--- src/rtl/fifo_write_arbiter.sv ---
// Round-robin write-port arbiter in front of fifo_async: one requester owns the port for up to
// MAX_BURST words, and writes are suppressed while the FIFO reports full. Optional stall counter: FIFO_WRITE_ARBITER_STATS_EN.
module fifo_write_arbiter #(
    parameter int NUM_REQ    = 4,
    parameter int DATA_WIDTH = 32,
    parameter int MAX_BURST  = 4
) (
    input  logic                            clk_i,
    input  logic                            reset_i,
    input  logic [NUM_REQ-1:0]              req_i,
    input  logic [NUM_REQ*DATA_WIDTH-1:0]   data_i,
    output logic [NUM_REQ-1:0]              ready_o,
    input  logic                            full_i,
    output logic                            write_en_o,
    output logic [DATA_WIDTH-1:0]           data_o,
    output logic [NUM_REQ-1:0]              grant_o,
    output logic                            busy_o
`ifdef FIFO_WRITE_ARBITER_STATS_EN
    ,
    output logic [15:0]                     stall_cnt_o
`endif
);

    localparam int OWNER_W = $clog2(NUM_REQ);
    localparam int BURST_W = $clog2(MAX_BURST + 1);
    localparam logic [BURST_W-1:0] LAST_BEAT = BURST_W'(MAX_BURST - 1);
    localparam logic [OWNER_W-1:0] LAST_REQ  = OWNER_W'(NUM_REQ - 1);
    localparam logic [OWNER_W:0]   NUM_REQ_EXT = (OWNER_W + 1)'(NUM_REQ);

    typedef enum logic {IDLE, GRANT} state_t;

    state_t                 state_reg, state_next;
    logic [OWNER_W-1:0]     owner_reg, owner_next;
    logic [OWNER_W-1:0]     rr_ptr_reg, rr_ptr_next;
    logic [BURST_W-1:0]     burst_cnt_reg, burst_cnt_next;
    logic [OWNER_W-1:0]     pick;
    logic [OWNER_W-1:0]     owner_inc;
    logic [OWNER_W:0]       scan_idx;
    logic                   pick_found;
    logic                   owner_req;
    logic                   accept;
    logic [DATA_WIDTH-1:0]  data_arr [NUM_REQ];

    generate
        for (genvar gi = 0; gi < NUM_REQ; gi++) begin : g_req
            assign data_arr[gi] = data_i[gi*DATA_WIDTH +: DATA_WIDTH];
            assign grant_o[gi]  = busy_o && (owner_reg == OWNER_W'(gi));
            assign ready_o[gi]  = accept && (owner_reg == OWNER_W'(gi));
        end
    endgenerate

    assign busy_o     = (state_reg == GRANT);
    assign owner_req  = req_i[owner_reg];
    assign accept     = busy_o && owner_req && !full_i;
    assign write_en_o = accept;
    assign data_o     = busy_o ? data_arr[owner_reg] : '0;
    assign owner_inc  = (owner_reg == LAST_REQ) ? '0 : owner_reg + 1'b1;

    // First requester at or after rr_ptr, wrapping past NUM_REQ-1 back to 0.
    always_comb begin
        pick       = rr_ptr_reg;
        pick_found = 1'b0;
        scan_idx   = '0;
        for (int i = 0; i < NUM_REQ; i++) begin
            scan_idx = {1'b0, rr_ptr_reg} + (OWNER_W + 1)'(i);
            if (scan_idx >= NUM_REQ_EXT) begin
                scan_idx = scan_idx - NUM_REQ_EXT;
            end
            if (!pick_found && req_i[scan_idx[OWNER_W-1:0]]) begin
                pick       = scan_idx[OWNER_W-1:0];
                pick_found = 1'b1;
            end
        end
    end

    always_comb begin
        state_next     = state_reg;
        owner_next     = owner_reg;
        rr_ptr_next    = rr_ptr_reg;
        burst_cnt_next = burst_cnt_reg;
        case (state_reg)
            IDLE: begin
                if (|req_i) begin
                    state_next     = GRANT;
                    owner_next     = pick;
                    burst_cnt_next = '0;
                end
            end
            GRANT: begin
                if (accept) begin
                    if (burst_cnt_reg == LAST_BEAT) begin
                        state_next  = IDLE;
                        rr_ptr_next = owner_inc;
                    end else begin
                        burst_cnt_next = burst_cnt_reg + 1'b1;
                    end
                end else if (!owner_req) begin
                    state_next  = IDLE;
                    rr_ptr_next = owner_inc;
                end
                // Owner still requesting but FIFO full: hold everything, budget untouched.
            end
            default: state_next = IDLE;
        endcase
    end

    always_ff @(posedge clk_i) begin
        if (reset_i) begin
            state_reg     <= IDLE;
            owner_reg     <= '0;
            rr_ptr_reg    <= '0;
            burst_cnt_reg <= '0;
        end else begin
            state_reg     <= state_next;
            owner_reg     <= owner_next;
            rr_ptr_reg    <= rr_ptr_next;
            burst_cnt_reg <= burst_cnt_next;
        end
    end

`ifdef FIFO_WRITE_ARBITER_STATS_EN
    logic [15:0] stall_cnt_reg;

    always_ff @(posedge clk_i) begin
        if (reset_i) begin
            stall_cnt_reg <= '0;
        end else if (busy_o && owner_req && full_i && (stall_cnt_reg != 16'hFFFF)) begin
            stall_cnt_reg <= stall_cnt_reg + 16'd1;
        end
    end

    assign stall_cnt_o = stall_cnt_reg;
`endif

endmodule

--- config.mk ---
export PLATFORM = ihp-sg13g2
export DESIGN_NAME = fifo_write_arbiter
export DESIGN_NICKNAME = d
export VERILOG_FILES = /design/src/rtl/fifo_write_arbiter.sv
export SDC_FILE = /design/constraint.sdc
export NUM_CORES = 1
export LEC_CHECK = 0
export ABC_AREA = 1
export ABC_CLOCK_PERIOD_IN_PS = 1700
export BUFFER_PORTS_ARGS = -buffer_cell sg13g2_buf_2
export CORE_AREA = 22 22 94 111
export CTS_CLUSTER_SIZE = 6
export DETAILED_ROUTE_END_ITERATION = 7
export DIE_AREA = 0 0 116 133
export GPL_TIMING_DRIVEN = 0
export PLACE_DENSITY = 0.86
export SYNTH_ARGS = -nofsm -noshare
export SYNTH_HDL_FRONTEND = slang
export SYNTH_SLANG_ARGS = --single-unit
--- constraint.sdc ---
create_clock -name clk_i -period 1.7 [get_ports clk_i]
set_input_delay 0.255 -clock clk_i [delete_from_list [all_inputs] [get_ports clk_i]]
set_output_delay 0.255 -clock clk_i [all_outputs]
set_load 0.03 [all_outputs]
Word level (Yosys, flattened, before mapping)

Cells that the tools add are included.

Logic and storage cells: 94
Flip-flop bits (word level): 8

Mux-type cells: 38
Reductions and logical operators: 22
Add/subtract/negate cells: 9
Bitwise operators: 2
Equality and inequality tests: 9
Magnitude comparators: 10

Operator list:

| operator            | count |
|---|---|
| $mux 32             | 3 |
| $bmux 32 s2         | 1 |
| $mux 2              | 12 |
| $lt 2x3->1 const B  | 5 |
| $logic_and 1x1->1   | 13 |
| $ge 3x3->1 const B  | 4 |
| $mux 1              | 12 |
| $bmux 1 s2          | 5 |
| $mux 3              | 3 |
| $sub 2x1->2 const B | 4 |
| $add 2x2->3 const B | 2 |
| $ne 2x1->1 const B  | 3 |
| $pmux 3 s2          | 1 |
| $reduce_and 3->1    | 2 |
| $eq 2x2->1 const B  | 2 |
| $logic_not 1->1     | 4 |
| $ne 2x2->1 const B  | 2 |
| $reduce_or 4->1     | 1 |
| $add 2x1->3 const B | 1 |
| $add 3x1->3 const B | 1 |
| $eq 3x2->1 const B  | 1 |
| $ge 2x3->1 const B  | 1 |
| $not 2->3           | 1 |
| $add 2x1->2 const B | 1 |
| 5 further kinds     | 5 |

Depth between registers and ports, before layout

Gate-level depths: netlist of run 1.

Depth after elaboration: 14
Mapped depth: 11
Depth with buffers taken out: 11

Worst setup path before layout of run 1

Ideal clock, no wire load.

Path kind: register to output
Start point: register owner_reg[0]
End point: output port data_o[0]
Slack: 542 ps
Required time: 1,445 ps
Buffers on the path: 2
Stages on the path, launching flop included: 6
Arrival: 903 ps
Path through: dfrbpq_1 nor2b_1 buf_4 buf_1 a22oi_1 a21oi_1

Longest elaborated chain between the ends: 5

Ends and longest elaborated chain:

| item                                        | line | text |
|---|---|---|
| start: declaration                          | 33   | `logic [OWNER_W-1:0] owner_reg, owner_next;` |
| start signal: assignment                    | 115  | `owner_reg <= owner_next;` |
| $not 2->3 (implied by the code)             | 56   | `assign data_o = busy_o ? data_arr[owner_reg] : '0;` |
| $bmux 32 s2                                 | 56   |  |
| $mux 32 (implied by the code) (2 in series) | 56   |  |
| $mux 32                                     | 56   |  |
| end: declaration                            | 15   | `output logic [DATA_WIDTH-1:0] data_o,` |

Every way passes these cells. The select of a mux whose other input is x is not followed.

Final worst setup path of run 1

Start point: register owner_reg[0]
End point: output port data_o[22]

Same word-level chain as after synthesis.

==> flow_summary.json, run 1 <==
{
  "syn_area_per_cell_um2": 10.52,
  "finalHoldViolCount": 0,
  "min_from": "reset_i",
  "die_x_um": 116,
  "cts_max_level": 1,
  "grt_util_all_layers_pct": 10.55,
  "dieHeight_um": 133,
  "drive_above_1_share_pct": 44.96,
  "yosys_register_bits": 8,
  "rsz0062_at_grt": "false",
  "viasPerCell": 5.822,
  "dieArea_mm2": 0.01543,
  "powerDensity_mw_per_mm2": 339.7,
  "synth_ff_type": "dfrbpq_1",
  "grt_pass1_vias": 2270,
  "ant_nets": 0,
  "drt_wl_total_um": 12240,
  "holdCritPathClass": "input pin to flip-flop",
  "yosys.area.top_type_share_pct": 30.41,
  "antenna_cells": 0,
  "clock_tree.root_cell": "buf_4",
  "drt_pre_antenna_iters": 4,
  "ir_drop_v": 0.004896,
  "fin_crit_ps": 1595,
  "start_kind": "flip-flop",
  "holdPathEnd": "rr_ptr_reg[1]$_SDFFE_PP0P_",
  "layout.nets": 564,
  "timing.rr.start": "rr_ptr_reg[0]$_SDFFE_PP0P_",
  "clockBufferDepth": 2,
  "yosysMostFrequentCell": "a22oi_1",
  "grt_pass1_wl_um": 17600,
  "core_area_mm2": 0.006218,
  "yosysChipArea_mm2": 0.002354,
  "synthDominantAreaCellType": "a22oi_1",
  "ys_seq_area_share_pct": 16.65,
  "setup_slack_ps": 105.3,
  "cp_common_cell": "buf_1",
  "cp_slowest_cell": "dfrbpq_1",
  "num_rows": 23,
  "yosys-top-cells-area": "a22oi_1 30%, dfrbpq_1 17%, a21oi_1 16%",
  "clock_skew_ps": 2.737,
  "initialDrtViolationCount": 171,
  "path_class": "flip-flop to primary output",
  "vias": 2486,
  "taps": 0,
  "rrSetupSlack_ps": 440,
  "wl_per_cell_um": 28.67,
  "wl_metal4_um": 470,
  "reg2reg_to": "owner_reg[1]$_SDFFE_PP0P_",
  "fin_setup_tns_ps": 0,
  "cts_tree": "built",
  "yosysWarnings": 1,
  "drv_fanout": 0,
  "wl_metal3_um": 5567,
  "dp_hpwl_um": 11010,
  "cts.sinks": 8,
  "status": "completed",
  "required_ps": 1440,
  "max_stage_delay_ps": 260,
  "grt_max_degree": 9,
  "io_pins": 177,
  "dp_slack_ps": 277.4,
  "final.period_utilization_pct": 93.81,
  "clk_latency_ps": 160,
  "largest_reg_flops": 3,
  "crit_fanout": 8,
  "setup_viol_count_final": 0,
  "antenna_found_initial": 0,
  "place_congestion": 0.6766,
  "final_core_util_pct": 67.14,
  "slew_viol_final": 0,
  "cp_cell_sequence": "nand2_1 > inv_2 > buf_1 > buf_1 > a22oi_1 > a21oi_1 > buf_2",
  "power_leakage_nw": 155.8,
  "drc": 0,
  "syn_area_mm2": 0.002357,
  "r2r_cells": 11,
  "end_kind": "primary output",
  "metal2_length_um": 6204,
  "place.port_buffers": 176,
  "start_util_pct": 37.90,
  "worst_slew_margin_rel_pct": 90.05,
  "grt_overflow": 0,
  "hold_depth": 2,
  "syn2layout_area_growth_pct": 77.14,
  "fmax_mhz": 627.1,
  "fillCellCount": 346,
  "syn_inst": 224,
  "numCtsBuffers": 3,
  "synth_cell_types": 22,
  "arrival_ps": 1340,
  "clk_pin_slew_worst_paths_ps": 40,
  "synth_commonest_cells": "66 x a22oi_1, 41 x a21oi_1, 28 x nand2_1",
  "maxCapViolations": 0,
  "ctsHoldBuffers": 0,
  "worstMarginPinSlew_ps": 249.4
}
==> report_power, final <==
group	total [mW]	switching, mW	internal [mW]
registers	0.311	0.0221	0.289
clock network	0.108	0.0433	0.0645
logic	0.999	0.622	0.377
total	1.42	0.688	0.730
==> placed cells by master, fill, tap and decap left out <==
master    netlist  routed
dfrbpq_1        8       8
nor2_2          2       2
a22oi_1        66      66
inv_2           2       2
buf_1          16      31
inv_1          14      14
xnor2_1         2       2
nand2_2         5       5
buf_4           1       4
nor2_1         18      18
nor2b_1         1       1
xor2_1          1       1
o21ai_1         5       5
tiehi           1       8
a21oi_1        41      41
nor4_1          1       1
nand3b_1        1       1
nand3_1         8       8
nand2_1        28      28
buf_2           0     178
and2_1          1       1
nand2b_1        1       1
buf_8           1       1
==> through the flow <==
stage          cell area, um2  std cells  hold slack [ps]  total power, mW
2_1_floorplan            2408        231            253.0           0.9001
3_3_place_gp             4004        407            266.5            1.239
3_5_place_dp             4128        424            270.0            1.302
4_1_cts                  4171        427            229.6            1.412
5_1_grt                  4175        427            224.7            1.515
6_report                 4175        427            229.2            1.418
==> metal layers <==
layer / share of wire (%) / track usage [%] / vias to the layer above
Metal1: - / - / 1242
Metal2: 51 / 27.59 / 1140
Metal3: 45 / 16.04 / 104
Metal4: 3.8 / 0.2195 / 0
Metal5: 0 / 0 / -
==> worst max path at each step <==
stage	startpoint	to	slack [ps]	cells after the start
floorplan	owner_reg[0]$_SDFFE_PP0P_	data_o[0]	540	5
global placement	owner_reg[0]$_SDFFE_PP0P_	data_o[22]	410	6
detailed placement	owner_reg[0]$_SDFFE_PP0P_	data_o[29]	280	7
CTS	owner_reg[0]$_SDFFE_PP0P_	data_o[29]	90	7
global route	owner_reg[0]$_SDFFE_PP0P_	data_o[22]	20	7
finish	owner_reg[0]$_SDFFE_PP0P_	data_o[22]	110	7
==> timing repair <==
item / 4_1_cts / 5_1_grt
setup endpoints to repair: 0 / 7
resized for setup: 0 / 2
setup buffers: 0 / 0
==> worst max-delay path, delay by kind of cell, from the launching register on <==
family                 cells  cell delay, ps
flip-flops                 1             260
AND/OR/NAND/NOR            1             130
AO/OA/AOI/OAI              2             220
buffers and inverters      4             560
==> kinds of logic after synthesis <==
logic type,count (synthesis),share of synthesized area [%]
DFF,8,16.65
buffers and inverters,34,10.40
AOI/OAI and AO/OA,112,48.14
and+or+nand+nor,66,22.66
xor gates and xnor gates,3,1.850
other,1,0.3083
==> layout make-up <==
class	count	area [um2]	share of cell area [%]
repair buffers	193	1724	41.29
clock buffers	3	43.55	1.043
plain buffers	18	154.2	3.694
flip-flops and latches	8	391.9	9.387
tie cells	8	58.06	1.391
inverters	16	90.72	2.173
multi-input cells	181	1713	41.03
No activity file was read; power rests on OpenSTA's default activity.
==> run 2: changes to the inputs <==
--- a/config.mk
+++ b/config.mk
@@ -14,6 +14,7 @@
 export DIE_AREA = 0 0 116 133
 export GPL_TIMING_DRIVEN = 0
 export PLACE_DENSITY = 0.86
+export SETUP_SLACK_MARGIN = 0.15
 export SYNTH_ARGS = -nofsm -noshare
 export SYNTH_HDL_FRONTEND = slang
 export SYNTH_SLANG_ARGS = --single-unit
==> flow_summary.json, run 2 (same netlist as run 1, synthesis figures left out) <==
{
  "required_ps": 1440,
  "grt_pass1_vias": 2276,
  "ant_nets": 0,
  "power_mw": 1.448,
  "start_kind": "flip-flop",
  "dieHeight_um": 133,
  "antenna_cells": 0,
  "hold_ws_ps": 230.0,
  "drive_above_1_share_pct": 47.34,
  "design_area_mm2": 0.004244,
  "p_sw_share_pct": 47.91,
  "end_kind": "primary output",
  "power_leakage_nw": 152.3,
  "clockBufferDepth": 2,
  "arrival_ps": 1230,
  "fin_cells": 433,
  "largest_reg_flops": 3,
  "fin_crit_ps": 1486,
  "rsz0062_at_grt": "false",
  "die_x_um": 116,
  "metal2_length_um": 6189,
  "io_pins": 177,
  "drv_fanout": 0,
  "dp_hpwl_um": 11010,
  "num_rows": 23,
  "clock_tree.root_cell": "buf_4",
  "place_area_mm2": 0.004128,
  "core_area_mm2": 0.006218,
  "grt_util_all_layers_pct": 10.54,
  "final.period_utilization_pct": 87.39,
  "drt_pre_antenna_iters": 4,
  "wl_metal4_um": 575,
  "clk_latency_ps": 160,
  "worstMarginPinSlew_ps": 266.6,
  "holdCritPathClass": "input pin to flip-flop",
  "dp_slack_ps": 277.4,
  "clk_pin_slew_worst_paths_ps": 40,
  "fin_setup_tns_ps": 0,
  "layout.nets": 570,
  "start_util_pct": 37.90,
  "ir_drop_v": 0.005522,
  "numCtsBuffers": 3,
  "path_class": "flip-flop to primary output",
  "status": "completed",
  "clock_skew_ps": 1.143,
  "drc": 0,
  "place_congestion": 0.6766,
  "final_common_cell": "buf_2",
  "setup_slack_ps": 214.4,
  "fmax_mhz": 673.1,
  "placedCellCount": 424,
  "internal_power_uw": 754.2,
  "dieArea_mm2": 0.01543,
  "taps": 0,
  "finalHoldViolCount": 0,
  "syn2layout_area_growth_pct": 80.06,
  "cts.sinks": 8,
  "grt_pass1_wl_um": 17590,
  "power_switching_uw": 693.9,
  "maxCapViolations": 0,
  "comb_power_share_pct": 70.9,
  "grt_overflow": 0,
  "drt_wl_total_um": 12310,
  "clkPwrFrac_pct": 7.4,
  "pwr-share-seq_pct": 21.7,
  "final_cell_mix": "189 x buf_2, 66 x a22oi_1, 41 x a21oi_1",
  "initialDrtViolationCount": 210,
  "worst_slew_margin_rel_pct": 89.37,
  "cts_max_level": 1,
  "wl_per_cell_um": 28.43,
  "place.port_buffers": 176,
  "vias": 2505,
  "wl_metal3_um": 5545,
  "setup_viol_count_final": 0,
  "antenna_found_initial": 0,
  "final_core_util_pct": 68.25,
  "slew_viol_final": 0,
  "crit_fanout": 8,
  "powerDensity_mw_per_mm2": 341.2,
  "viasPerCell": 5.785,
  "grt_max_degree": 9,
  "cts_tree": "built"
}
run 2: area by class of cell:
type,count,area [um2]
Fill cell,346,1974
Timing Repair Buffer,199,1787
Multi-Input combinational cell,181,1716
Sequential cell,8,393.7
Buffer,18,154.2
Inverter,16,90.72
Tie cell,8,58.06
Clock buffer,3,43.55
run 2: power by group through the flow:
| stage | logic (mW) | registers (mW) | clock network, mW |
|---|---|---|---|
| 2_1_floorplan | 0.589 | 0.311 | 0 |
| 3_3_place_gp | 0.926 | 0.312 | 0 |
| 3_5_place_dp | 0.989 | 0.313 | 0 |
| 4_1_cts | 0.997 | 0.311 | 0.110 |
| 5_1_grt | 1.11 | 0.316 | 0.116 |
| 6_report | 1.03 | 0.314 | 0.108 |
run 2: timing repair:
| action | 4_1_cts | 5_1_grt |
|---|---|---|
| endpoints found under the setup margin | 19 | 29 |
| cloned | 0 | 0 |
| hold buffers | 0 | 0 |
| hold endpoints to repair | 0 | 0 |
| resized for setup | 6 | 9 |
| setup buffers | 0 | 6 |
| pin swaps | 0 | 2 |
run 2: worst paths after layout:
kind	from	end	slack [ps]	depth (start not counted)
worst max-delay path	owner_reg[0]$_SDFFE_PP0P_	data_o[22]	210	7
worst min-delay path	reset_i	rr_ptr_reg[1]$_SDFFE_PP0P_	230	2
worst max register to register	rr_ptr_reg[0]$_SDFFE_PP0P_	owner_reg[1]$_SDFFE_PP0P_	430	11
worst min register to register	burst_cnt_reg[2]$_SDFFE_PP0P_	burst_cnt_reg[2]$_SDFFE_PP0P_	280	2
run 2: worst max-delay path: stages (launching register included):
cell and delay, ps:
dfrbpq_2 230, nor2b_1 120, buf_4 130, buf_1 120, buf_2 150, a22oi_1 80, a21oi_1 100, buf_2 140
run 2: routing by layer:
layer | global-route usage, % | vias to the layer above | share of wire, %
Metal1 | - | 1248 | -
Metal2 | 27.53 | 1157 | 50
Metal3 | 16.04 | 100 | 45
Metal4 | 0.2195 | 0 | 4.7
Metal5 | 0 | - | 0
